## config.mk

```make
export PLATFORM = ihp-sg13g2
export DESIGN_NAME = can_receiver
export DESIGN_NICKNAME = d
export VERILOG_FILES = /design/src/rtl/can_pkg.sv /design/src/rtl/can_bit_timing.sv /design/src/rtl/can_receiver.sv
export SDC_FILE = /design/constraint.sdc
export NUM_CORES = 1
export LEC_CHECK = 0
export ABC_AREA = 0
export ABC_CLOCK_PERIOD_IN_PS = 1200
export BUFFER_PORTS_ARGS = -buffer_cell sg13g2_buf_2
export CAP_MARGIN = 40
export CORE_MARGIN = 22
export CORE_UTILIZATION = 39
export DETAILED_ROUTE_END_ITERATION = 10
export PLACE_DENSITY = 0.55
export SYNTH_ARGS = -nofsm -noshare
export SYNTH_HDL_FRONTEND = slang
export SYNTH_SLANG_ARGS = --single-unit
```

## constraint.sdc

```tcl
create_clock -name clk -period 1.2 [get_ports clk]
set_input_delay 0.24 -clock clk [delete_from_list [all_inputs] [get_ports clk]]
set_output_delay 0.24 -clock clk [all_outputs]
set_load 0.02 [all_outputs]
```

## src/rtl/can_pkg.sv

```systemverilog
// Shared types and constants for the simplified CAN receive path.
package can_pkg;

   typedef enum logic [2:0] {
      IDLE,
      DATA,
      CRC,
      CRC_DELIM,
      ACK_SLOT,
      ACK_DELIM,
      EOF,
      WAIT_IDLE
   } state_t;

   localparam logic [7:0]  CRC_POLY  = 8'h07;
   localparam int unsigned STUFF_LEN = 5;
   localparam int unsigned EOF_LEN   = 7;
   localparam int unsigned IDLE_LEN  = 11;

   localparam logic [1:0] ERR_NONE  = 2'b00;
   localparam logic [1:0] ERR_STUFF = 2'b01;
   localparam logic [1:0] ERR_CRC   = 2'b10;
   localparam logic [1:0] ERR_FORM  = 2'b11;

   // One MSB-first CRC-8 step over a single received bit.
   function automatic logic [7:0] crc8_step(input logic [7:0] crc, input logic b);
      crc8_step = {crc[6:0], 1'b0} ^ (((crc[7] ^ b) == 1'b1) ? CRC_POLY : 8'h00);
   endfunction

endpackage

```

## src/rtl/can_bit_timing.sv

```systemverilog
// Bus-line synchroniser, bit phase counter with hard sync/resync, and sample strobe.
module can_bit_timing #(
   parameter int unsigned CLKS_PER_BIT = 10,
   parameter int unsigned SAMPLE_POINT = CLKS_PER_BIT / 2
) (
   input  logic clk,
   input  logic reset,
   input  logic can_rx,
   input  logic sync_en,
   output logic sample_c,
   output logic rx_bit_c,
   output logic fall_c
);

   localparam int unsigned PW = $clog2(CLKS_PER_BIT);

   logic          sync1;
   logic          sync2;
   logic          rxs_d;
   logic [PW-1:0] phase;

   // Two-flop synchroniser plus one delayed copy for edge detection; idles recessive.
   always_ff @(posedge clk or negedge reset) begin
      if (!reset) begin
         sync1 <= 1'b1;
         sync2 <= 1'b1;
         rxs_d <= 1'b1;
      end else begin
         sync1 <= can_rx;
         sync2 <= sync1;
         rxs_d <= sync2;
      end
   end

   assign fall_c   = rxs_d & ~sync2;
   assign rx_bit_c = sync2;
   assign sample_c = (phase == PW'(SAMPLE_POINT));

   // Phase counter; a recessive-to-dominant edge restarts the bit when syncing is allowed.
   always_ff @(posedge clk or negedge reset) begin
      if (!reset) begin
         phase <= '0;
      end else if (sync_en && fall_c) begin
         phase <= '0;
      end else if (phase == PW'(CLKS_PER_BIT - 1)) begin
         phase <= '0;
      end else begin
         phase <= phase + PW'(1);
      end
   end

endmodule

```

## src/rtl/can_receiver.sv

```systemverilog
// Simplified CAN frame receiver: destuffing, CRC-8 check, ACK drive and error reporting.
module can_receiver
   import can_pkg::*;
#(
   parameter int unsigned CLKS_PER_BIT = 10,
   parameter int unsigned SAMPLE_POINT = CLKS_PER_BIT / 2
) (
   input  logic       clk,
   input  logic       reset,
   input  logic       can_rx,
   output logic       can_tx,
   output logic [7:0] data_out,
   output logic       rx_valid,
   output logic       rx_err,
   output logic [1:0] err_code
);

   localparam int unsigned RUN_W = 3;
   localparam int unsigned BIT_W = 4;
   localparam int unsigned CNT_W = 4;

   state_t             state;
   logic               sof_pend;
   logic [RUN_W-1:0]   run_cnt;
   logic               run_val;
   logic [BIT_W-1:0]   bit_cnt;
   logic [7:0]         shreg;
   logic [7:0]         crc_calc;
   logic [7:0]         crc_rx;
   logic [CNT_W-1:0]   cnt;

   logic               sample_c;
   logic               rx_bit_c;
   logic               fall_c;
   logic               sync_en;
   logic               stuff_slot_c;
   logic [RUN_W-1:0]   run_next_c;

   assign sync_en = (state == IDLE) || (state == DATA) || (state == CRC);

   can_bit_timing #(
      .CLKS_PER_BIT (CLKS_PER_BIT),
      .SAMPLE_POINT (SAMPLE_POINT)
   ) u_timing (
      .clk      (clk),
      .reset    (reset),
      .can_rx   (can_rx),
      .sync_en  (sync_en),
      .sample_c (sample_c),
      .rx_bit_c (rx_bit_c),
      .fall_c   (fall_c)
   );

   // The sample after a run of STUFF_LEN equal bits is a stuff bit.
   assign stuff_slot_c = (run_cnt == RUN_W'(STUFF_LEN));
   assign run_next_c   = (rx_bit_c == run_val) ? (run_cnt + RUN_W'(1)) : RUN_W'(1);

   // Frame state machine with destuffer, CRC accumulation and registered outputs.
   always_ff @(posedge clk or negedge reset) begin
      if (!reset) begin
         state    <= IDLE;
         sof_pend <= 1'b0;
         run_cnt  <= '0;
         run_val  <= 1'b1;
         bit_cnt  <= '0;
         shreg    <= '0;
         crc_calc <= '0;
         crc_rx   <= '0;
         cnt      <= '0;
         can_tx   <= 1'b1;
         data_out <= '0;
         rx_valid <= 1'b0;
         rx_err   <= 1'b0;
         err_code <= ERR_NONE;
      end else begin
         rx_valid <= 1'b0;
         rx_err   <= 1'b0;
         case (state)
            IDLE: begin
               if (fall_c) begin
                  sof_pend <= 1'b1;
               end else if (sample_c && sof_pend) begin
                  sof_pend <= 1'b0;
                  if (!rx_bit_c) begin
                     state    <= DATA;
                     run_cnt  <= RUN_W'(1);
                     run_val  <= 1'b0;
                     bit_cnt  <= '0;
                     crc_calc <= '0;
                  end
               end
            end
            DATA, CRC: begin
               if (sample_c) begin
                  if (stuff_slot_c) begin
                     if (rx_bit_c == run_val) begin
                        state    <= WAIT_IDLE;
                        cnt      <= '0;
                        rx_err   <= 1'b1;
                        err_code <= ERR_STUFF;
                     end else begin
                        run_cnt <= RUN_W'(1);
                        run_val <= rx_bit_c;
                        if ((state == CRC) && (bit_cnt == BIT_W'(8))) begin
                           state <= CRC_DELIM;
                        end
                     end
                  end else begin
                     run_cnt <= run_next_c;
                     run_val <= rx_bit_c;
                     if (state == DATA) begin
                        shreg    <= {shreg[6:0], rx_bit_c};
                        crc_calc <= crc8_step(crc_calc, rx_bit_c);
                        if (bit_cnt == BIT_W'(7)) begin
                           state   <= CRC;
                           bit_cnt <= '0;
                        end else begin
                           bit_cnt <= bit_cnt + BIT_W'(1);
                        end
                     end else begin
                        crc_rx  <= {crc_rx[6:0], rx_bit_c};
                        bit_cnt <= bit_cnt + BIT_W'(1);
                        // A run completed by CRC[0] still owes a stuff bit; stay to check it.
                        if ((bit_cnt == BIT_W'(7)) && (run_next_c != RUN_W'(STUFF_LEN))) begin
                           state <= CRC_DELIM;
                        end
                     end
                  end
               end
            end
            CRC_DELIM: begin
               if (sample_c) begin
                  if (!rx_bit_c) begin
                     state    <= WAIT_IDLE;
                     cnt      <= '0;
                     rx_err   <= 1'b1;
                     err_code <= ERR_FORM;
                  end else if (crc_rx != crc_calc) begin
                     state    <= WAIT_IDLE;
                     cnt      <= '0;
                     rx_err   <= 1'b1;
                     err_code <= ERR_CRC;
                  end else begin
                     state  <= ACK_SLOT;
                     can_tx <= 1'b0;
                  end
               end
            end
            ACK_SLOT: begin
               if (sample_c) begin
                  state  <= ACK_DELIM;
                  can_tx <= 1'b1;
               end
            end
            ACK_DELIM: begin
               if (sample_c) begin
                  if (!rx_bit_c) begin
                     state    <= WAIT_IDLE;
                     cnt      <= '0;
                     rx_err   <= 1'b1;
                     err_code <= ERR_FORM;
                  end else begin
                     state <= EOF;
                     cnt   <= '0;
                  end
               end
            end
            EOF: begin
               if (sample_c) begin
                  if (!rx_bit_c) begin
                     state    <= WAIT_IDLE;
                     cnt      <= '0;
                     rx_err   <= 1'b1;
                     err_code <= ERR_FORM;
                  end else if (cnt == CNT_W'(EOF_LEN - 1)) begin
                     state    <= IDLE;
                     sof_pend <= 1'b0;
                     data_out <= shreg;
                     rx_valid <= 1'b1;
                  end else begin
                     cnt <= cnt + CNT_W'(1);
                  end
               end
            end
            WAIT_IDLE: begin
               if (sample_c) begin
                  if (!rx_bit_c) begin
                     cnt <= '0;
                  end else if (cnt == CNT_W'(IDLE_LEN - 1)) begin
                     state    <= IDLE;
                     sof_pend <= 1'b0;
                  end else begin
                     cnt <= cnt + CNT_W'(1);
                  end
               end
            end
            default: begin
               state <= WAIT_IDLE;
               cnt   <= '0;
            end
         endcase
      end
   end

endmodule

```

==> out/summary.md, run 1 <==
The clock sink count is 60. Sum of net half-perimeters after detailed placement: 7528 um. In the final timing run, aggregate negative setup slack is -0.1677 ns.

For this block, wires on Metal2 add up to 5762 um. The summed area of non-filler cells in the final layout was 7417 um^2. Critical path arrival: 1.43 ns. The area growth from synthesis to final layout is 29.12%. For the number of antenna repair diodes, the log shows 0. The tools report the total global-route track usage as 0.05478. The routed design has 10520 um of wire. The height of the chip is 165.4 um.

The slack of the worst reg-to-reg path is -0.02 ns, and the fill cell instance count of the final layout is 821. Once placement completed, the tool counted placed cells totaling 417. The proportion of layout cells with a drive suffix above 1 was 0.2159. The tightest hold path in the finished design has a slack of 0.1700 ns. Total I/O pin count: 16.

The tools report the remaining global-route overflow as 0. Most crowded layer after global routing: Metal2. TritonCTS built the clock tree. The number of tap cells inserted was 0.

Endpoint class of the critical path: a register. The run finished, with violations left. The netlist area before placement was 5744 um^2. Once detail routing completed, the nets flagged for antenna violations numbered 0. Setup repair after global routing could not meet its margin everywhere. The run gives 0.5117 as the register area share after synthesis. The die outline area is 27350 um^2. OpenSTA, run right after detailed placement, puts the worst setup slack at -0.04940 ns.

The most common cell in the synthesized netlist is dfrbpq_1. In this run the deepest clock path goes through 2 buffers. Ranked by total cell area, the synthesized netlist is headed by dfrbpq_1 51%, mux2_1 7.6%, o21ai_1 5.4%. The combined area of the multi-input logic cells is 2638 um^2, and the final weighted congestion in routability-driven placement is 0.4661. The total count of hold-check failures in the final report was 0. Insertion delay to the later sink of the worst-skew pair: 0.33 ns. The startpoint identified for the worst register-to-register timing path is u_timing.phase[1].

In this run the worst setup path begins at u_timing.phase[1]. Start-to-end type of the worst setup path: register to register. The number of global-route vias before repair is 2793, and the number of buffers created by CTS is 17. In this run the worst hold path is classified as input port to async pin. The count of yosys warnings during synthesis came out at 1.

In this run the mean area of a mapped cell was 17.51 um^2. The die is 165.4 um wide. The run gives 14170 um^2 as the core footprint. Row generation in the floorplan step produced 31 rows. The max capacitance violation total came out at 0. The top-area cell type share of the netlist area was 0.5117. The tools report the worst-case setup margin in the final layout as -0.02268 ns. Power spread over the standard cell area amounts to 961.3 nW/um^2. The first global-routing pass estimated 16920 um of wire. Using the TritonRoute via totals, the vias-per-cell ratio works out to 5.706. The number of register bits inferred by synthesis is 60. Final-report max-slew violation count: 0. The length of routed Metal3 wiring is 4464 um.

The count of vias placed by the detailed router was 2722. IR analysis of the VDD net gives a maximum drop of 0.02032 V. Counting cells, the worst reg-to-reg path comes to 9. The number of antenna violations at the first check in global routing was 0. The routed design uses 291 um of Metal4 wire. The worst slew margin relative to its limit was 0.9139; the global routing Metal3 resource utilization was 0.08627. Once placement finished, the instance area stood at 6448 um^2.

The run gives 4 as the number of levels in the clock H-tree. The number of search-and-repair iterations in the first detailed-routing pass came out at 4. For the global routing Metal2 resource utilization, the log shows 0.1390. The sequential cells in the finished layout cover a total of 2954 um^2. Synthesis produced a netlist with a net count of 331.

Among all flip-flop cells after synthesis, the most frequent one is dfrbpq_1. After synthesis, the netlist uses 35 different library cells. Buffers placed on the I/O ports in this run total 15. After the last flow step, the layout net total stands at 467. At the pin with the least slew margin, the transition time is 0.2160 ns. Startpoint type of the worst setup path: a register. In this run the clock root is driven by a buf_4. On the final layout, the worst clock skew is 0.006250 ns.

The run gives 0.8179 GHz as the maximum operating frequency. Summing internal, switching and leakage power gives 7.130 mW. STA puts the critical path data required time at 1.41 ns.

Entering global routing, the biggest net connects 17 pins. The reg-to-reg endpoint was crc_rx[0]. The routed length per instance was 22.05 um. After clock tree synthesis, the clock-pin slew on the worst setup and hold paths is 0.03 ns. The time the worst path needs with I/O delays and setup is 1.223 ns, and the maximum fanout along the worst path is 4.

Post-detailed-route DRC marker count: 0. The checks that failed: fanout limit, setup timing. The logs give 328 for the synthesized netlist cell count and 477 for the post-layout instance count excluding filler cells. The initial detailed-routing violation count is 101.

Of all cell types, the one taking the most synthesized area is dfrbpq_1. The critical path ends at crc_rx[0]. The run gives 0.4053 as the initial cell density of the core. The final design utilization is 0.5233, and the count of final setup violators is 11. The Metal4 layer usage reported by global route came out at 0. The number of max-fanout violations in the final report is 1. The analysis attributes to cell leakage a power of 464.5 nW. By count the netlist is led by 60 x dfrbpq_1, 35 x nand2_1, 34 x o21ai_1. The portion of the clock cycle consumed by the worst path in the final layout works out to 1.019.
[placed cells by master (no fill, tap or decap), types with 2 or more instances in the layout]
master | Yosys | routed
a21o_1 | 7 | 7
nand3_1 | 11 | 11
nor4_1 | 6 | 4
nor2_1 | 24 | 19
a221oi_1 | 3 | 3
nand2b_1 | 8 | 8
xnor2_1 | 12 | 12
nor3_2 | 1 | 11
nor4_2 | 2 | 4
nand2_1 | 35 | 34
o21ai_1 | 34 | 34
nand2b_2 | 2 | 2
dfrbpq_2 | 0 | 8
nor3_1 | 14 | 4
buf_4 | 5 | 5
buf_8 | 4 | 28
or4_2 | 2 | 2
nand2_2 | 1 | 2
a22oi_1 | 8 | 8
nand4_1 | 4 | 4
nor2b_1 | 6 | 5
a21oi_1 | 16 | 14
inv_2 | 1 | 2
nor2_2 | 0 | 5
buf_1 | 4 | 96
mux2_1 | 24 | 24
nand3b_1 | 3 | 3
and2_1 | 6 | 6
inv_1 | 14 | 17
or2_1 | 3 | 3
xor2_1 | 2 | 2
buf_2 | 2 | 30
dfrbpq_1 | 60 | 52
a21oi_2 | 0 | 2
[worst max-delay path: stages (launching register included)]
cell      delay [ns]
dfrbpq_2        0.18
nand2b_2        0.11
or2_2           0.16
buf_8           0.09
buf_8           0.07
nor4_2          0.20
buf_1           0.12
buf_1           0.07
nor2_1          0.03
a21oi_1         0.06
[cell families after synthesis]
group                     synth area share
buffers and inverters              0.05180
xor gates and xnor gates           0.03538
and+or+nand+nor                     0.2082
muxes                              0.07581
AOI/OAI and AO/OA                   0.1171
DFF                                 0.5117
[cell type report]
class                      count  share of cell area
timing repair buffer         132              0.1681
clock buffer                  28             0.06360
inverter                      15             0.01150
multi-input combinational    238              0.3557
clock inverter                 4            0.002935
sequential                    60              0.3982
[flip-flops by register name, indices dropped and copies added, names as in the netlist]
signal,count
err_code,2
run_cnt,3
run_val,1
u_timing.phase,4
sof_pend,1
can_tx,1
rx_valid,1
crc_rx,8
crc_calc,8
shreg,8
rx_err,1
u_timing.sync1,1
data_out,8
state,3
u_timing.rx_bit_c,1
bit_cnt,4
u_timing.rxs_d,1
cnt,4
[report_power, final]
group | total [mW] | switching, mW | internal (mW)
combinational | 2.06 | 1.12 | 0.947
sequential | 3.33 | 0.164 | 3.16
clock | 1.74 | 0.624 | 1.12
[worst min path at each step]
stage,cells after the start,start,slack [ns],to
5_1_grt,1,reset,0.17,shreg[0]
2_1_floorplan,0,u_timing.sync1,0.18,u_timing.rx_bit_c
4_1_cts,2,can_rx,0.005,u_timing.sync1
3_3_place_gp,0,u_timing.sync1,0.20,u_timing.rx_bit_c
6_report,1,reset,0.17,crc_rx[2]
3_5_place_dp,0,u_timing.sync1,0.19,u_timing.rx_bit_c
[timing repair]
action                                  4_1_cts  5_1_grt
setup buffers                                 5       22
pin swaps                                     7       25
endpoints found under the setup margin       29       48
hold buffers                                  0        1
endpoints found under the hold margin         0        1
resized for setup                             8       35
[routing by layer]
| layer | vias to the layer above | part of all wire |
|---|---|---|
| Metal1 | 1484 | - |
| Metal2 | 1188 | 0.55 |
| Metal3 | 50 | 0.42 |
| Metal4 | 0 | 0.028 |
| Metal5 | - | 0 |
No activity file was read; power rests on OpenSTA's default activity.
==> inputs of run 2 (changes only) <==
--- a/config.mk
+++ b/config.mk
@@ -15,4 +15,5 @@
 export PLACE_DENSITY = 0.55
 export SYNTH_ARGS = -nofsm -noshare
 export SYNTH_HDL_FRONTEND = slang
+export SYNTH_HIERARCHICAL = 1
 export SYNTH_SLANG_ARGS = --single-unit
==> run 2 against run 1 <==
The run still ends with fanout limit, setup timing unresolved; combinational power is 56% lower; clock power shrank 8%; wire length down 7.2%; sequential share of layout area increased by 2.5 points.
==> out/summary.md, run 2 <==
The run finished, with violations left. The final reports fail on fanout limit, setup timing. The worst slew margin relative to its limit came out at 0.9093 (-0.004534).

The synthesized netlist cell count is 308 (-6.1%), and the post-detailed-route DRC marker count is 0 (unchanged). The actual transition at the worst max-transition pin was 0.2274 ns (+0.01137 ns); the combined flip-flop and latch cell area was 2950 um^2 (-0.12%). The tools report the combined area of the multi-input logic cells as 2502 um^2 (-5.2%). By area the synthesized netlist is led by dfrbpq_1 53%, mux2_1 11%, o21ai_1 4.1%. Required time of the critical path: 1.40 ns (about the same). The worst-case setup slack after placement was -0.05494 ns (-0.005546 ns); the clock transition time at the flip-flop clock pins of the worst setup and hold paths was 0.03 ns (about the same). The number of search-and-repair iterations in the first detailed-routing pass came out at 4 (unchanged). The highest ir drop seen on vdd is 0.01092 V (-46%). Final total power: 5.521 mW (-23%). The top cell types in the final layout, fill and taps aside, are 69 x buf_1, 54 x dfrbpq_1, 33 x mux2_1. The logs give 16 (unchanged) for the total I/O pin count and 26800 um^2 (-2.0%) for the die outline area. The number of instances in the placed design was 399 (-4.3%); the quantity of I/O buffers inserted on ports was 15 (unchanged).

The final weighted congestion in routability-driven placement is 0.4738 (+1.7%). The number of global-route vias before repair came out at 2694 (-3.5%). The run gives 430 (-9.9%) as the post-layout instance count excluding filler cells.

The start-to-end type of the worst setup path is register to register. The maximum fanout along the worst path was 3 (-1); the post-route clock skew was 0.009322 ns (+0.003073 ns). Initial detailed-routing violation count: 105 (+4.0%). For the final-layout worst hold slack, the log shows 0.1507 ns (-0.01937 ns). The library cell with the largest summed area after synthesis is dfrbpq_1. Setup repair after global routing could not meet its margin everywhere.

The final-report max-slew violation count was 0 (unchanged); the height of the chip was 163.7 um (-1.0%). For the fill cell instance count of the final layout, the log shows 826 (+0.61%). The total count of hold-check failures in the final report is 0 (unchanged), and the time the worst path needs with I/O delays and setup is 1.248 ns (+0.02550 ns).

The reg-to-reg endpoint was state[1]. The critical path arrival came out at 1.45 ns (+0.02 ns). Average vias per placed instance: 5.853 (+2.6%).

The proportion of layout cells with a drive suffix above 1 is 0.2000 (-0.01593). The area growth from synthesis to final layout was 24.61%. Leaving out fill and tap cells, the most frequent cell in the layout is buf_1. The initial cell density of the core is 0.3990 (-0.006258). The post-synthesis cell type count is 33 (-5.7%). Yosys instantiated no cell more often than dfrbpq_1.

The tools report the register area share after synthesis as 0.5260 (+0.01427). Number of register bits inferred by synthesis: 60 (unchanged). The insertion delay to the later sink of the worst-skew pair was 0.33 ns (about the same); the routed length per instance was 22.69 um (+2.9%). The power density over the cells is 792.9 nW/um^2 (-18%), and the maximum clock path buffer count is 2 (unchanged).

The post-synthesis average cell area was 18.14 um^2 (+3.6%). The tools report the number of antenna repair diodes as 0 (unchanged). The number of antenna violations at the first check in global routing came out at 0 (unchanged).

The logs give 4 (-7) for the count of final setup violators and 0.4972 (-0.02608) for the final design utilization. The clock sink count was 60 (unchanged); the sum of net half-perimeters after detailed placement was 7213 um (-4.2%). For the slack of the worst reg-to-reg path, the log shows -0.05 ns (-0.03 ns).

For the count of antenna-violating nets left after detailed routing, the log shows 0 (unchanged). For the number of levels in the clock H-tree, the log shows 4 (unchanged). The clock root buffer is buf_4. The tools report the endpoint class of the critical path as a register.

The run gives 14010 um^2 (-1.2%) as the core footprint. The netlist area before placement was 5588 um^2 (-2.7%); the leakage component of the power was 477.5 nW (+2.8%). The maximum operating frequency was 0.8012 GHz (-2.0%). The worst register-to-register path begins at u_timing/phase[1]. The logs give 0.05231 (-0.002473) for the total global-route track usage and 0 (unchanged) for the number of tap cells inserted.

The number of cell rows was 31 (unchanged). The commonest cells after synthesis are 60 x dfrbpq_1, 33 x mux2_1, 28 x nand2_1. The number of nets at the end of the flow is 431 (-7.7%), and the net count of the mapped netlist is 311 (-6.0%).

For the number of max-fanout violations in the final report, the log shows 1 (unchanged). Top-area cell type share of the netlist area: 0.5260 (+0.01427). The count of vias placed by the detailed router is 2517 (-7.5%), and the first-pass GRT wire length is 15690 um (-7.3%). STA classifies the critical path startpoint as a register. In the synthesized netlist the dominant register cell turns out to be dfrbpq_1. For the max capacitance violation total, the log shows 0 (unchanged). The worst min-delay path category was input port to async pin. The number of buffers created by CTS was 17 (unchanged); the depth of the worst register-to-register path was 8 (-1). Cell area reported after detailed placement: 6369 um^2 (-1.2%). For the maximum number of pins on one net before global-route repair, the log shows 17 (unchanged). The remaining global-route overflow is 0 (unchanged), and the routed wire length is 9758 um (-7.2%).

The tools report the sum of negative setup slack as -0.08372 ns (+0.08397 ns). The width of the die was 163.7 um (-1.0%). The portion of the clock cycle consumed by the worst path in the final layout was 1.040 (+0.02125). TritonCTS built the clock tree. The run gives 6964 um^2 (-6.1%) as the summed area of non-filler cells in the final layout. For the count of yosys warnings during synthesis, the log shows 4 (+3). The worst-case setup margin in the final layout was -0.04819 ns (-0.02550 ns).
==> run 2: logic make-up after synthesis <==
| kind of cell | synth area share |
|---|---|
| AOI/OAI and AO/OA | 0.1010 |
| xor gates and xnor gates | 0.03636 |
| buffers and inverters | 0.04221 |
| DFF | 0.5260 |
| muxes | 0.1071 |
| and+or+nand+nor | 0.1873 |
==> run 2: power breakdown <==
group	switching, mW	internal, mW
registers	0.0811	2.93
clock network	0.588	1.01
logic	0.482	0.430
==> run 2: worst max-delay path: stages, from the launching register on <==
cell and delay (ns):
dfrbpq_2 0.18, nand2b_2 0.10, nor3_2 0.10, inv_1 0.05
or3_1 0.14, a221oi_1 0.20, buf_2 0.14, nand3_1 0.10
a22oi_1 0.10
==> run 2: what timing repair did <==
item,CTS,global route
setup buffers,3,7
setup endpoints to repair,36,51
pin swaps,3,18
hold buffers,0,1
hold endpoints to repair,0,1
resized for setup,7,17
==> run 2: worst max path at each step <==
stage / from / end / cells after the start
final: u_timing/phase[1] / state[1] / 8
after global routing: u_timing/phase[1] / state[1] / 8
after CTS: u_timing/phase[1] / crc_calc[6] / 9
after detailed placement: u_timing/phase[1] / shreg[1] / 8
after global placement: state[0] / crc_calc[7] / 7
after floorplan: u_timing/phase[1] / crc_calc[0] / 9
==> run 2: layout make-up <==
class / instances / area share
Sequential cell: 60 / 0.4237
Inverter: 22 / 0.01850
Multi-Input combinational cell: 218 / 0.3593
Timing Repair Buffer: 109 / 0.1391
Clock buffer: 17 / 0.05628
Clock inverter: 4 / 0.003127
==> run 2: metal layers <==
| layer | GRT usage | vias up | wire length [um] |
|---|---|---|---|
| Metal1 | - | 1357 | - |
| Metal2 | 0.1267 | 1138 | 5179 |
| Metal3 | 0.08709 | 22 | 4435 |
| Metal4 | 0 | 0 | 143 |
| Metal5 | 0 | - | 0 |
==> inputs of run 3 (changes only) <==
--- a/config.mk
+++ b/config.mk
@@ -8,9 +8,9 @@
 export ABC_AREA = 0
 export ABC_CLOCK_PERIOD_IN_PS = 1200
 export BUFFER_PORTS_ARGS = -buffer_cell sg13g2_buf_2
-export CAP_MARGIN = 40
 export CORE_MARGIN = 22
 export CORE_UTILIZATION = 39
+export CTS_BUF_LIST = sg13g2_buf_8 sg13g2_buf_16
 export DETAILED_ROUTE_END_ITERATION = 10
 export PLACE_DENSITY = 0.55
 export SYNTH_ARGS = -nofsm -noshare
==> constraint.sdc (replaced) <==
create_clock -name clk -period 1.2 [get_ports clk]
set_input_delay 0.18 -clock clk [delete_from_list [all_inputs] [get_ports clk]]
set_output_delay 0.18 -clock clk [all_outputs]
set_load 0.02 [all_outputs]
==> run 3 against run 2 <==
The flow still finishes with violations (fanout limit, setup timing); combinational power is 1% lower; via count is 1.0% higher; worst setup slack worse by 0.0074 ns; final area is 6.0% higher; cell count is 3.7% higher; count of clock-buffer cells in the layout stayed put; flip-flop and latch count stayed put; hold slack worse by 0.0049 ns; sequential share of layout area is 2.5 points lower; critical endpoint unchanged; largest cell class unchanged.
==> out/summary.md, run 3 (synthesis gave the netlist of run 2 again) <==
The run gives 60 (unchanged) as the clock sink count. The core footprint is 14010 um^2 (unchanged). The final reports fail on fanout limit, setup timing. The maximum number of pins on one net before global-route repair is 17 (unchanged). The maximum single-stage delay on the critical path came out at 0.20 ns (about the same). The max capacitance violation total came out at 0 (unchanged). The internal power consumption was 5.372 mW (+23%); the total number of cells along the worst setup path was 8 (unchanged).

Insertion delay to the later sink of the worst-skew pair: 0.29 ns (-0.04 ns). The number of max-fanout violations in the final report was 1 (unchanged); the quantity of I/O buffers inserted on ports was 15 (unchanged). The post-detailed-route DRC marker count was 0 (unchanged). The tools report the net switching power of the design as 1.360 mW (+18%).

The required time of the critical path was 1.36 ns (-0.04 ns). The path class of the tightest hold or removal check is input port to async pin. The logs give 0.447 (-0.098) for the sequential share of power and 0 (unchanged) for the number of antenna repair diodes. The signal on the critical path passes through nand2b_1 -> nor3_2 -> inv_1 -> or3_1 -> a221oi_1 -> buf_2 -> nand3_1 -> a22oi_1. For the leakage component of the power, the log shows 468.7 nW (-1.8%). The startpoint type of the worst setup path was a register. The sum of net half-perimeters after detailed placement was 7210 um (about the same); the height of the chip was 163.7 um (unchanged).

The tools report the clock root buffer as buf_8. Leaving out fill and tap cells, the most frequent cells in the layout are 79 x buf_1, 57 x dfrbpq_1, 33 x mux2_1. The tools report the initial cell density of the core as 0.3990 (unchanged). The clock network power share is 0.419 (+0.129). The setup path with the least slack is of type register to register. The tools report the number of antenna violations at the first check in global routing as 0 (unchanged).

Setup repair after global routing could not meet its margin everywhere. The highest ir drop seen on vdd came out at 0.01330 V (+22%). The worst setup path is captured at a register. The count of antenna-violating nets left after detailed routing was 0 (unchanged).

The number of buffers created by CTS came out at 17 (unchanged). The actual transition at the worst max-transition pin works out to 0.2258 ns (-0.001568 ns). The depth of the worst register-to-register path was 8 (unchanged). The number of search-and-repair iterations in the first detailed-routing pass came out at 4 (unchanged). TritonCTS built the clock tree.

The average vias per placed instance is 5.702 (-2.6%), and the initial detailed-routing violation count is 151 (+44%). The maximum fanout along the worst path was 3 (unchanged); the count of vias placed by the detailed router was 2543 (+1.0%). The library cell used most frequently in the layout, excluding fill and tap cells, is buf_1.

The run finished, with violations left. The power density over the cells is 911.7 nW/um^2 (+15%). The area growth from synthesis to layout is 32.14%. The width of the die is 163.7 um (unchanged). The post-route clock skew is 0.003920 ns (-0.005402 ns).

The logs give 0 (unchanged) for the total count of hold-check failures in the final report and 1.41 ns (-0.04 ns) for the critical path arrival. The die outline area is 26800 um^2 (unchanged), and the clock transition time at the flip-flop clock pins of the worst setup and hold paths is 0.03 ns (about the same). The portion of the clock cycle consumed by the worst path in the final layout is 1.046 (+0.006189).

The final weighted congestion in routability-driven placement is 0.4575 (-3.4%), and the count of buffering cells on the critical path with inverters included is 2 (unchanged). For the number of cell rows, the log shows 31 (unchanged). The final design utilization is 0.5273 (+0.03006), and the proportion of layout cells with a drive suffix above 1 is 0.1749 (-0.02511). The switching portion of total power came out at 0.2020 (-0.006509). The run gives 0.7964 GHz (-0.59%) as the maximum operating frequency. The number of global-route vias before repair was 2712 (+0.67%); the routed wire length was 10030 um (+2.8%). The maximum clock path buffer count was 2 (unchanged); the remaining global-route overflow was 0 (unchanged). The first-pass GRT wire length is 16260 um (+3.7%).

Broken down by cell family, the worst path's largest delay share belongs to simple AND/OR/NAND/NOR gates. The worst-case setup margin in the final layout is -0.05561 ns (-0.007427 ns). The number of levels in the clock H-tree came out at 4 (unchanged).

The count of final setup violators came out at 17 (+13). The total I/O pin count came out at 16 (unchanged). The number of nets at the end of the flow came out at 436 (+1.2%). Cell with the biggest individual delay on the critical path: a221oi_1. The portion of total power attributed to combinational logic was 0.134 (-0.031).

Number of tap cells inserted: 0 (unchanged). The routed length per instance came out at 22.50 um (-0.87%). For the final total power, the log shows 6.733 mW (+22%). The worst slew margin relative to its limit was 0.9100 (about the same). The final-report max-slew violation count is 0 (unchanged). The time the worst path needs with I/O delays and setup was 1.256 ns (+0.007427 ns). The total global-route track usage came out at 0.05505 (+0.002737).
==> run 3: cell types whose count changed in the layout (fill, tap and decap cells not counted), moves of 3 or more <==
cell,previous run,this run
buf_8,22,8
nand2_2,4,8
buf_16,0,16
dfrbpq_1,54,57
dfrbpq_2,6,3
buf_1,69,79
inv_2,2,5
inv_1,23,32
nand2_1,24,20
buf_2,31,26
==> run 3: power groups by stage <==
stage	registers, mW	clock network [mW]	logic (mW)
after floorplan	3.02	0	0.503
final	3.01	2.82	0.899
after global routing	3.03	2.95	0.993
after global placement	3.03	0	0.824
after detailed placement	3.03	0	0.827
after CTS	3.01	2.87	0.874
==> run 3: path summary, 6_finish.rpt <==
path | from | to | slack, ns
max reg2reg | u_timing/phase[1] | state[1] | -0.06
min | reset | cnt[2] | 0.15
min reg2reg | u_timing/sync1 | u_timing/rx_bit_c | 0.19
min in group clk | u_timing/sync1 | u_timing/rx_bit_c | 0.19
max in group asynchronous | reset | crc_rx[4] | 0.73
max | u_timing/phase[1] | state[1] | -0.06
==> run 3: area by class of cell <==
cell class,instances,area (um^2)
clock buffers,17,749.3
clock inverters,15,81.65
fillers,764,6621
inverters,22,128.8
multi-input cells,218,2475
flip-flops and latches,60,2945
repair buffers,114,1005
==> run 3: stage by stage <==
stage	hold WS, ns	cell area, um^2	worst slack (ns)	setup TNS, ns	cells
final	0.1458	7385	-0.05561	-0.5900	446
after global routing	0.1418	7385	-0.1430	-2.803	446
after CTS	0.1446	7341	-0.01601	-0.05598	445
after detailed placement	0.1842	6365	-0.05007	-0.8225	401
after global placement	0.1847	6365	-0.04961	-0.7249	401
after floorplan	0.1836	5608	-0.1080	-1.099	308
==> run 3: layer usage <==
metal / part of all wire / GRT usage / routed length [um]
Metal3: 0.45 / 0.08814 / 4466
Metal5: 0 / 0 / 0
Metal4: 0.015 / 0 / 151
Metal2: 0.54 / 0.1379 / 5415
==> run 3: timing repair <==
action / CTS / global route
resized for setup: 13 / 6
setup buffers: 11 / 4
endpoints found under the setup margin: 35 / 50
endpoints found under the hold margin: 1 / 0
hold buffers: 1 / 0
pin swaps: 9 / 11
cloned: 0 / 0
